===== config.mk =====
export PLATFORM = asap7
export DESIGN_NAME = updown_cnt_seq_ctrl
export DESIGN_NICKNAME = d
export VERILOG_FILES = /design/src/rtl/updown_cnt_seq_ctrl.sv
export SDC_FILE = /design/constraint.sdc
export NUM_CORES = 1
export LEC_CHECK = 0
export CAP_MARGIN = 20
export CELL_PAD_IN_SITES_DETAIL_PLACEMENT = 1
export CELL_PAD_IN_SITES_GLOBAL_PLACEMENT = 1
export CORE_MARGIN = 2.5
export CORE_UTILIZATION = 30
export CORNER = TC
export DETAILED_ROUTE_END_ITERATION = 8
export DONT_BUFFER_PORTS = 1
export PLACE_DENSITY = 0.55
export SLEW_MARGIN = 5
export SYNTH_ARGS = -nofsm -noshare
export SYNTH_HDL_FRONTEND = slang
export SYNTH_SLANG_ARGS = --single-unit

===== constraint.sdc =====
# times in ps, capacitances in fF
create_clock -name clk -period 290 [get_ports clk]
set_clock_uncertainty 15 [all_clocks]
set_input_delay 29 -clock clk [delete_from_list [all_inputs] [get_ports clk]]
set_output_delay 29 -clock clk [all_outputs]
set_load 3 [all_outputs]

===== src/rtl/updown_cnt_seq_ctrl.sv =====
// Sequencer for a W-bit enable/direction up/down counter: takes a target over valid/ready,
// steps the counter along the shorter wrap-around path, then verifies it and reports done/err.
module updown_cnt_seq_ctrl #(
   parameter int W      = 2,
   parameter int SETTLE = 1
) (
   input  logic         clk,
   input  logic         rst,
   input  logic         req_valid,
   output logic         req_ready,
   input  logic [W-1:0] req_target,
   input  logic         abort,
   input  logic [W-1:0] cnt_ps,
   output logic         cnt_e,
   output logic         cnt_x,
   output logic         busy,
   output logic         done,
   output logic         err
);

   typedef enum logic [2:0] {
      S_IDLE, S_CALC, S_RUN, S_CHECK, S_DONE, S_ERR
   } state_e;

   localparam int         SW   = (SETTLE > 1) ? $clog2(SETTLE) : 1;
   localparam logic [W:0] HALF = (W+1)'(2 ** (W - 1));

   state_e          state_q, state_d;
   logic [W-1:0]    tgt_q, tgt_d;
   logic [W-1:0]    rem_q, rem_d;
   logic            dir_q, dir_d;
   logic [SW-1:0]   settle_q, settle_d;
   logic            ready_q, ready_d;
   logic [W-1:0]    diff;

   always_comb begin
      // NOTE: every next-state value gets a default first so no path infers a latch.
      state_d  = state_q;
      tgt_d    = tgt_q;
      rem_d    = rem_q;
      dir_d    = dir_q;
      settle_d = settle_q;
      ready_d  = ready_q;
      diff     = tgt_q - cnt_ps;

      case (state_q)
         S_IDLE: begin
            // ready rises one cycle after entering IDLE, since ready_q enters IDLE low
            ready_d = 1'b1;
            if (req_valid && ready_q) begin
               tgt_d   = req_target;
               dir_d   = 1'b0;
               ready_d = 1'b0;
               state_d = S_CALC;
            end
         end
         S_CALC: begin
            if (diff == '0) begin
               state_d = S_DONE;
            end else if ({1'b0, diff} <= HALF) begin
               dir_d   = 1'b1;
               rem_d   = diff;
               state_d = S_RUN;
            end else begin
               dir_d   = 1'b0;
               rem_d   = ~diff + W'(1);
               state_d = S_RUN;
            end
         end
         S_RUN: begin
            if (rem_q == W'(1)) begin
               settle_d = '0;
               state_d  = S_CHECK;
            end else begin
               rem_d = rem_q - W'(1);
            end
         end
         S_CHECK: begin
            if (settle_q == SW'(SETTLE - 1)) begin
               state_d = (cnt_ps == tgt_q) ? S_DONE : S_ERR;
            end else begin
               settle_d = settle_q + SW'(1);
            end
         end
         S_DONE, S_ERR: state_d = S_IDLE;
         default:       state_d = S_IDLE;
      endcase

      if (abort && (state_q == S_CALC || state_q == S_RUN || state_q == S_CHECK)) begin
         state_d = S_IDLE;
      end
   end

   // NOTE: sequential state uses non-blocking assignments so all registers update together.
   always_ff @(posedge clk or negedge rst) begin
      if (!rst) begin
         state_q  <= S_IDLE;
         tgt_q    <= '0;
         rem_q    <= '0;
         dir_q    <= 1'b0;
         settle_q <= '0;
         ready_q  <= 1'b0;
      end else begin
         state_q  <= state_d;
         tgt_q    <= tgt_d;
         rem_q    <= rem_d;
         dir_q    <= dir_d;
         settle_q <= settle_d;
         ready_q  <= ready_d;
      end
   end

   // Moore outputs: decoded from registered state only; dir_q is cleared on accept
   assign req_ready = ready_q;
   assign cnt_e     = (state_q == S_RUN);
   assign cnt_x     = (state_q != S_IDLE) && dir_q;
   assign busy      = (state_q != S_IDLE);
   assign done      = (state_q == S_DONE);
   assign err       = (state_q == S_ERR);

endmodule


==> results.txt, run 1 <==
----------------------------------------------------
[Critical path]
  Worst Path Class, Setup ... flip-flop to primary output
  Highest cell delay on the worst timing path ... 79 ps
  Top cell family by delay on the critical path ... flip-flops
  Count of buffer and inverter cells on the critical path ... 1
  List of cells traversed by the critical path ... NAND2x1 > NOR2x1 > BUFx3
  Arrival time at the worst endpoint ... 206 ps
  R2r endpoint ... state_q[1]$_DFFE_PN0P_
  Slowest-stage cell, CP ... DFFASRHQNx1_ASAP7_75t_R
  Origin of the critical flop-to-flop path ... state_q[0]$_DFFE_PN0P_
  Data required time at the worst endpoint ... ~250 ps
  R2R cell count ... 5
  Minimum setup slack among reg-to-reg paths ... between 40 and 50 ps
  Maximum fanout along the worst path ... 5
  Nature of the critical path startpoint ... flip-flop
  Endpoint class of the critical path ... primary output

[Logic synthesis]
  Area contributors post-synth ... DFFASRHQNx1_ASAP7_75t_R 39%, AND3x1_ASAP7_75t_R 5.0%, AO21x1_ASAP7_75t_R 5.0%
  Area share of the largest cell type after synthesis ... 0.388
  Share of synthesized flip-flops with an asynchronous set or reset ... 1.00
  Number of distinct standard cells referenced by the synthesized netlist ... 24
  Number of storage elements in the synthesis netlist ... 9
  Most frequent cell after synthesis ... DFFASRHQNx1_ASAP7_75t_R
  Ranking of synthesized cells by instance count ... 9 x DFFASRHQNx1_ASAP7_75t_R, 8 x INVx1_ASAP7_75t_R
  Post-synthesis cell type with the largest combined area ... DFFASRHQNx1_ASAP7_75t_R
  Cell count after synthesis ... 61
  Sequential element share of the synthesized area ... 0.388
  Area of the mapped netlist ... a little under 9 um^2
  Mapped Avg Cell Area ... ~0.14 um^2
  Most used DFF post-synth ... DFFASRHQNx1_ASAP7_75t_R
  Count of synthesis-stage warnings from yosys ... 1

[Global route]
  Wire length of the first global-routing pass ... 299 um
  Global-route total usage across every layer ... 0.0219
  Via count of the first global-routing pass ... just over 600
  Maximum number of pins on one net before global-route repair ... 10
  GRT overflow ... 0

[Cells and area]
  Share of post-route cells with drive strength above 1 ... 0.333
  # fillers ... ~180
  Post-layout utilization of the core ... 0.418
  Diodes inserted ... 0
  Final layout net count ... 96
  Area Growth Syn to Fin ... 30.3%
  Number of cells in the finished layout apart from fillers ... approximately 130

[Placement]
  Routability congestion estimate from global placement ... 0.459
  Worst slack, placed ... 47.5 ps
  Detailed Place HPWL ... ~150 um
  Number of port buffers ... 0
  Dpl cells ... 107

[STA]
  Number of max-slew violations in the final report ... 0
  # setup viols final ... 0
  Worst setup slack after layout ... around 40 ps
  Final worst path period share ... 0.861
  Final hold violation count ... 0
  Maximum achievable frequency ... around 4000 MHz
  Transition time at the pin with the least slew margin ... 66.2 ps
  Fin crit period ... 250 ps
  RSZ-0062 raised after global routing ... false
  Tightest slew margin relative to the limit ... 0.793
  Worst slack on hold paths ... slightly below 10 ps
  Setup total negative slack ... 0 ps

[Routing]
  Iteration-0 DRC Markers ... 10
  Amount of wire on M3 after detailed routing ... between 90 and 100 um
  Vias per cell ... ~5.0
  Number of nets with antenna violations after detailed routing ... 0
  Via count of the routed design ... ~620
  Average detailed-routed wire length per instance ... 1.52 um
  DR WL M4 ... around 15 um
  Detailed-routing wirelength on M2 ... 71 um
  Drt pass-1 iters ... 2
  Remaining design rule violation count ... 0
  Total wire length after detailed routing ... approximately 190 um

[Floorplanning]
  # IOs ... 14
  Number of standard-cell rows in the floorplan ... 19
  Starting density of the core ... 0.321
  Core Box Area ... 27.4 um^2
  Width of the chip ... about 10 um
  Die Area ... 108 um^2
  Die height ... approximately 10 um

[Clock tree]
  Number of buffers added to fix hold violations after cts ... 12
  TritonCTS clock tree ... done
  Setup bufs post-CTS ... 0
  Clock tree root driver cell ... BUFx2_ASAP7_75t_R
  Skew-Pair Late Insertion Delay ... about 40 ps
  Number of H-tree branching levels ... 1
  Clock sink count ... 9
  Number of buffers created by CTS ... 3
  Clk slew on worst S/H paths ... 21 ps
  Clock Path Buffers ... 2
  Number of gates resized after cts ... 0

[Run]
  Max_cap viols ... 0

[Min path]
  Hold Crit Endpoint ... tgt_q[0]$_DFFE_PN0P_
  Worst hold start ... req_target[0]
  Hold path cells ... 3
  Kind of path behind the tightest hold check ... input port to flip-flop

[Power]
  Pleak ... between 6 and 7 nW
  Worst IR Drop VDD ... 7730 uV
  Pwr Density ... 23,200 nW/um^2

[Outcome]
  Outcome ... finished, final reports clean

----------------------------------------------------
[worst register-to-register path, delay by kind of cell (launching register included)]
family,cells,stage delay (ps)
DFF,1,79
and+or+nand+nor,2,67
buffers and inverters,2,44
AOI/OAI and AO/OA,1,24
[layer usage]
layer	vias to the layer above	part of all wire	GRT usage
M1	249	-	-
M2	340	0.37	0.0409
M3	23	0.49	0.0444
M4	12	0.079	0.0135
M5	0	0.042	0.00776
M6	0	0	0
M7	-	0	0
[kinds of logic (layout without fill, tap and decap cells)]
logic type / after synthesis / in the layout / share of synthesized area
AOI/OAI and AO/OA: 15 / 15 / 0.224
other: 1 / 9 / 0.00498
DFF: 9 / 9 / 0.388
xor gates and xnor gates: 3 / 3 / 0.0547
buffers and inverters: 11 / 29 / 0.0813
and+or+nand+nor: 22 / 22 / 0.247
[how the worst max path moves through the flow]
stage                           startpoint                     end  slack [ps]  cells after the start
floorplan           state_q[2]$_DFFE_PN0P_  state_q[2]$_DFFE_PN0P_          48                      4
global placement    state_q[2]$_DFFE_PN0P_       dir_q$_DFFE_PN0P_          47                      4
detailed placement  state_q[2]$_DFFE_PN0P_       dir_q$_DFFE_PN0P_          48                      4
CTS                 state_q[0]$_DFFE_PN0P_                   cnt_e          37                      3
global route        state_q[0]$_DFFE_PN0P_                   cnt_e          32                      3
finish              state_q[0]$_DFFE_PN0P_                   cnt_e          40                      3
[registers in the layout (all words and copies together) (netlist names)]
signal	cells
tgt_q	2
rem_q	2
state_q	3
dir_q	1
req_ready	1
[metrics by stage]
stage,power [mW],instance area [um^2]
global route,0.278,11.5
CTS,0.268,11.3
finish,0.265,11.5
floorplan,0.219,9.14
detailed placement,0.230,10.1
global placement,0.230,10.1
[power by group]
group / leakage (nW) / internal (mW) / total, mW / switching (mW)
clock network: 0.273 / 0.0140 / 0.0276 / 0.0136
logic: 4.90 / 0.0737 / 0.162 / 0.0884
registers: 1.52 / 0.0593 / 0.0757 / 0.0164
total: 6.69 / 0.147 / 0.265 / 0.118
[layout by cell type, fill, tap and decap left out, types with 3 or more instances in the layout]
cell type,n
DFFASRHQNx1_ASAP7_75t_R,9
INVx1_ASAP7_75t_R,8
TIEHIx1_ASAP7_75t_R,9
AO21x1_ASAP7_75t_R,5
BUFx2_ASAP7_75t_R,18
NAND2x1_ASAP7_75t_R,5
AOI21x1_ASAP7_75t_R,3
NOR2x1_ASAP7_75t_R,5
AND3x1_ASAP7_75t_R,5
BUFx3_ASAP7_75t_R,3
[cell type report]
| cell class | count | area (um^2) | area share |
|---|---|---|---|
| inverter | 8 | 0.350 | 0.0305 |
| timing repair buffer | 17 | 1.28 | 0.112 |
| clock buffer | 4 | 0.292 | 0.0254 |
| sequential | 9 | 3.41 | 0.298 |
| tie | 9 | 0.394 | 0.0344 |
| tap | 38 | 1.11 | 0.0967 |
| multi-input combinational | 40 | 4.62 | 0.403 |
(Power assumes the default switching activity.)
==> run 2: changes to the inputs <==
--- a/config.mk
+++ b/config.mk
@@ -5,6 +5,7 @@
 export SDC_FILE = /design/constraint.sdc
 export NUM_CORES = 1
 export LEC_CHECK = 0
+export ABC_AREA = 1
 export CAP_MARGIN = 20
 export CELL_PAD_IN_SITES_DETAIL_PLACEMENT = 1
 export CELL_PAD_IN_SITES_GLOBAL_PLACEMENT = 1
@@ -13,7 +14,7 @@
 export CORNER = TC
 export DETAILED_ROUTE_END_ITERATION = 8
 export DONT_BUFFER_PORTS = 1
-export PLACE_DENSITY = 0.55
+export PLACE_DENSITY = 0.56
 export SLEW_MARGIN = 5
 export SYNTH_ARGS = -nofsm -noshare
 export SYNTH_HDL_FRONTEND = slang
==> run 2 against run 1 <==
Compared with the run above:
- utilization down 2.6 points
- sequential cell count stayed put
- via count rose by 10%
- combinational power up 22%
- setup slack worse by 16 ps
- synthesized area increased by 18%
- power is 14% higher
- count of clock-buffer cells in the layout unchanged
- first-iteration DRC count decreased by 40%
- fmax shrank 6.0%
- register-to-register slack got worse by 15 ps
- routed wire length rose by 11%
==> results.txt, run 2 <==
----------------------------------------------------
[Logic synthesis]
  Sequential element share of the synthesized area ... 0.328
  Area contributors post-synth ... DFFASRHQNx1_ASAP7_75t_R 33%, NAND2x1_ASAP7_75t_R 16%, NOR2x1_ASAP7_75t_R 7.6%
  Most frequent cell after synthesis ... NAND2x1_ASAP7_75t_R
  Area share of the largest cell type after synthesis ... 0.328
  Post-synthesis cell type with the largest combined area ... DFFASRHQNx1_ASAP7_75t_R
  Area of the mapped netlist ... 10.4 um^2
  Ranking of synthesized cells by instance count ... 19 x NAND2x1_ASAP7_75t_R, 10 x INVx1_ASAP7_75t_R, 9 x DFFASRHQNx1_ASAP7_75t_R, 9 x NOR2x1_ASAP7_75t_R
  Number of storage elements in the synthesis netlist ... 9
  Cell count after synthesis ... 80
  Mapped Avg Cell Area ... between 0.1 and 0.15 um^2
  Count of synthesis-stage warnings from yosys ... 1
  Number of distinct standard cells referenced by the synthesized netlist ... 21
  Most used DFF post-synth ... DFFASRHQNx1_ASAP7_75t_R
  Share of synthesized flip-flops with an asynchronous set or reset ... 1.00

[Critical path]
  List of cells traversed by the critical path ... NAND2x2 > NOR2x1 > INVx1
  Nature of the critical path startpoint ... flip-flop
  Worst Path Class, Setup ... flip-flop to primary output
  Highest cell delay on the worst timing path ... 87 ps
  Maximum fanout along the worst path ... 4
  R2R cell count ... 5
  Endpoint class of the critical path ... primary output
  Data required time at the worst endpoint ... about 250 ps
  Slowest-stage cell, CP ... DFFASRHQNx1_ASAP7_75t_R
  Arrival time at the worst endpoint ... approximately 220 ps

[Routing]
  Via count of the routed design ... between 600 and 700
  Number of nets with antenna violations after detailed routing ... 0
  Average detailed-routed wire length per instance ... 1.47 um
  Total wire length after detailed routing ... between 200 and 250 um
  Iteration-0 DRC Markers ... 6
  Drt pass-1 iters ... 2
  Vias per cell ... 4.78
  Remaining design rule violation count ... 0

[Floorplanning]
  # IOs ... 14
  Number of standard-cell rows in the floorplan ... 21
  Core Box Area ... around 33 um^2
  Width of the chip ... around 11 um
  Die height ... 10.9 um
  Starting density of the core ... 0.315
  Die Area ... 119 um^2

[STA]
  Number of max-slew violations in the final report ... 0
  Final worst path period share ... 0.916
  Transition time at the pin with the least slew margin ... slightly below 70 ps
  # setup viols final ... 0
  Tightest slew margin relative to the limit ... 0.783
  Maximum achievable frequency ... between 3000 and 4000 MHz
  Setup total negative slack ... 0 ps
  RSZ-0062 raised after global routing ... false
  Final hold violation count ... 0
  Fin crit period ... between 200 and 300 ps

[Power]
  Switching power as a share of total power ... 0.503
  Net Switching ... roughly 0.15 mW
  Pwr Density ... 23,300 nW/um^2
  Clock network fraction of design power ... 0.092
  Worst IR Drop VDD ... 10,400 uV
  Portion of total power attributed to sequential cells ... 0.256
  Combinational cell fraction of total power ... 0.652
  Internal power contribution ... 0.150 mW
  Pleak ... 7.74 nW

[Placement]
  Placed inst area ... about 12 um^2
  Number of port buffers ... 0
  Dpl cells ... ~130
  Detailed Place HPWL ... ~170 um
  Routability congestion estimate from global placement ... 0.461

[Cells and area]
  Top reg by flops ... state_q
  Commonest non-fill, non-tap cells in the layout ... 19 x NAND2x1_ASAP7_75t_R, 13 x BUFx2_ASAP7_75t_R, 10 x INVx1_ASAP7_75t_R
  Most common cell after layout, fill and taps aside ... NAND2x1_ASAP7_75t_R
  Largest registers ... state_q (3), rem_q (2), tgt_q (2)
  Share of post-route cells with drive strength above 1 ... 0.294
  Area of all placed cells without fillers ... 13.0 um^2
  Diodes inserted ... 0
  Number of cells in the finished layout apart from fillers ... 144
  Max FFs per register ... 3
  Final layout net count ... approximately 110
  # fillers ... ~210
  Area Growth Syn to Fin ... 24.5%
  Post-layout utilization of the core ... 0.392

[Clock tree]
  Number of buffers added to fix hold violations after cts ... 9
  Clock Path Buffers ... 2
  Clock tree root driver cell ... BUFx2_ASAP7_75t_R
  Clock sink count ... 9
  Skew-Pair Late Insertion Delay ... about 40 ps
  Number of buffers created by CTS ... 3
  Clk slew on worst S/H paths ... ~20 ps
  Number of H-tree branching levels ... 1
  Setup bufs post-CTS ... 0
  Number of gates resized after cts ... 0
  TritonCTS clock tree ... done

[Min path]
  Hold path cells ... 5
  Kind of path behind the tightest hold check ... input port to flip-flop

[Outcome]
  Outcome ... finished, final reports clean

[Global route]
  Maximum number of pins on one net before global-route repair ... 10
  Global-route total usage across every layer ... 0.0227
  Via count of the first global-routing pass ... 728
  Wire length of the first global-routing pass ... 341 um
  GRT overflow ... 0

[Run]
  Max_cap viols ... 0

----------------------------------------------------
-- run 2: cells by family (layout without fill, tap and decap cells) --
group | Yosys count | in the layout | share of synthesized area
other | 1 | 9 | 0.00420
flip-flops | 9 | 9 | 0.328
AND/OR/NAND/NOR | 41 | 41 | 0.395
buffers and inverters | 12 | 26 | 0.0630
AO/OA/AOI/OAI | 12 | 12 | 0.133
XOR/XNOR | 5 | 5 | 0.0770
-- run 2: layout make-up --
| cell class | instances | area (um^2) | area share |
|---|---|---|---|
| tie cells | 9 | 0.394 | 0.0304 |
| clock buffers | 4 | 0.292 | 0.0225 |
| flip-flops and latches | 9 | 3.41 | 0.263 |
| multi-input cells | 58 | 6.30 | 0.486 |
| well taps | 42 | 1.22 | 0.0945 |
| repair buffers | 11 | 0.831 | 0.0641 |
| inverters | 11 | 0.510 | 0.0394 |
-- run 2: worst max-delay path: cells and delay by family (launching register included) --
kind / cells / cell delay (ps)
AND/OR/NAND/NOR: 2 / 62
buffers and inverters: 1 / 32
flip-flops: 1 / 87
-- run 2: final timing paths --
kind                                   startpoint                endpoint  slack (ps)
max reg2reg                state_q[0]$_DFFE_PN0P_    tgt_q[1]$_DFFE_PN0P_          28
max                        state_q[0]$_DFFE_PN0P_                    busy          24
max in group asynchronous                     rst    rem_q[0]$_DFFE_PN0P_         225
min in group asynchronous                     rst  state_q[2]$_DFFE_PN0P_          15
min                                     cnt_ps[0]       dir_q$_DFFE_PN0P_           7
min reg2reg                     dir_q$_DFFE_PN0P_       dir_q$_DFFE_PN0P_          68
-- run 2: routing by layer --
metal | vias up | track usage | wire length, um
M1 | 281 | - | -
M2 | 377 | 0.0411 | 80
M3 | 19 | 0.0399 | 93
M4 | 12 | 0.0169 | 21
M5 | 0 | 0.0145 | 16
M6 | 0 | 0 | 0
M7 | - | 0 | 0
-- run 2: power by group through the flow --
stage	clock, mW	combinational (mW)	sequential, mW
after floorplan	0	0.176	0.0759
after global placement	0	0.191	0.0782
after detailed placement	0	0.191	0.0784
after CTS	0.0283	0.199	0.0776
after global routing	0.0303	0.208	0.0788
final	0.0277	0.197	0.0772
-- run 2: metrics by stage --
step | hold WS (ps) | worst slack, ps | total power [mW]
after global placement | -6.87 | 37.6 | 0.269
after detailed placement | -6.86 | 37.7 | 0.269
after CTS | 7.85 | 22.8 | 0.305
after floorplan | -7.16 | 51.6 | 0.252
after global routing | 7.28 | 16.0 | 0.317
final | 7.38 | 24.3 | 0.302
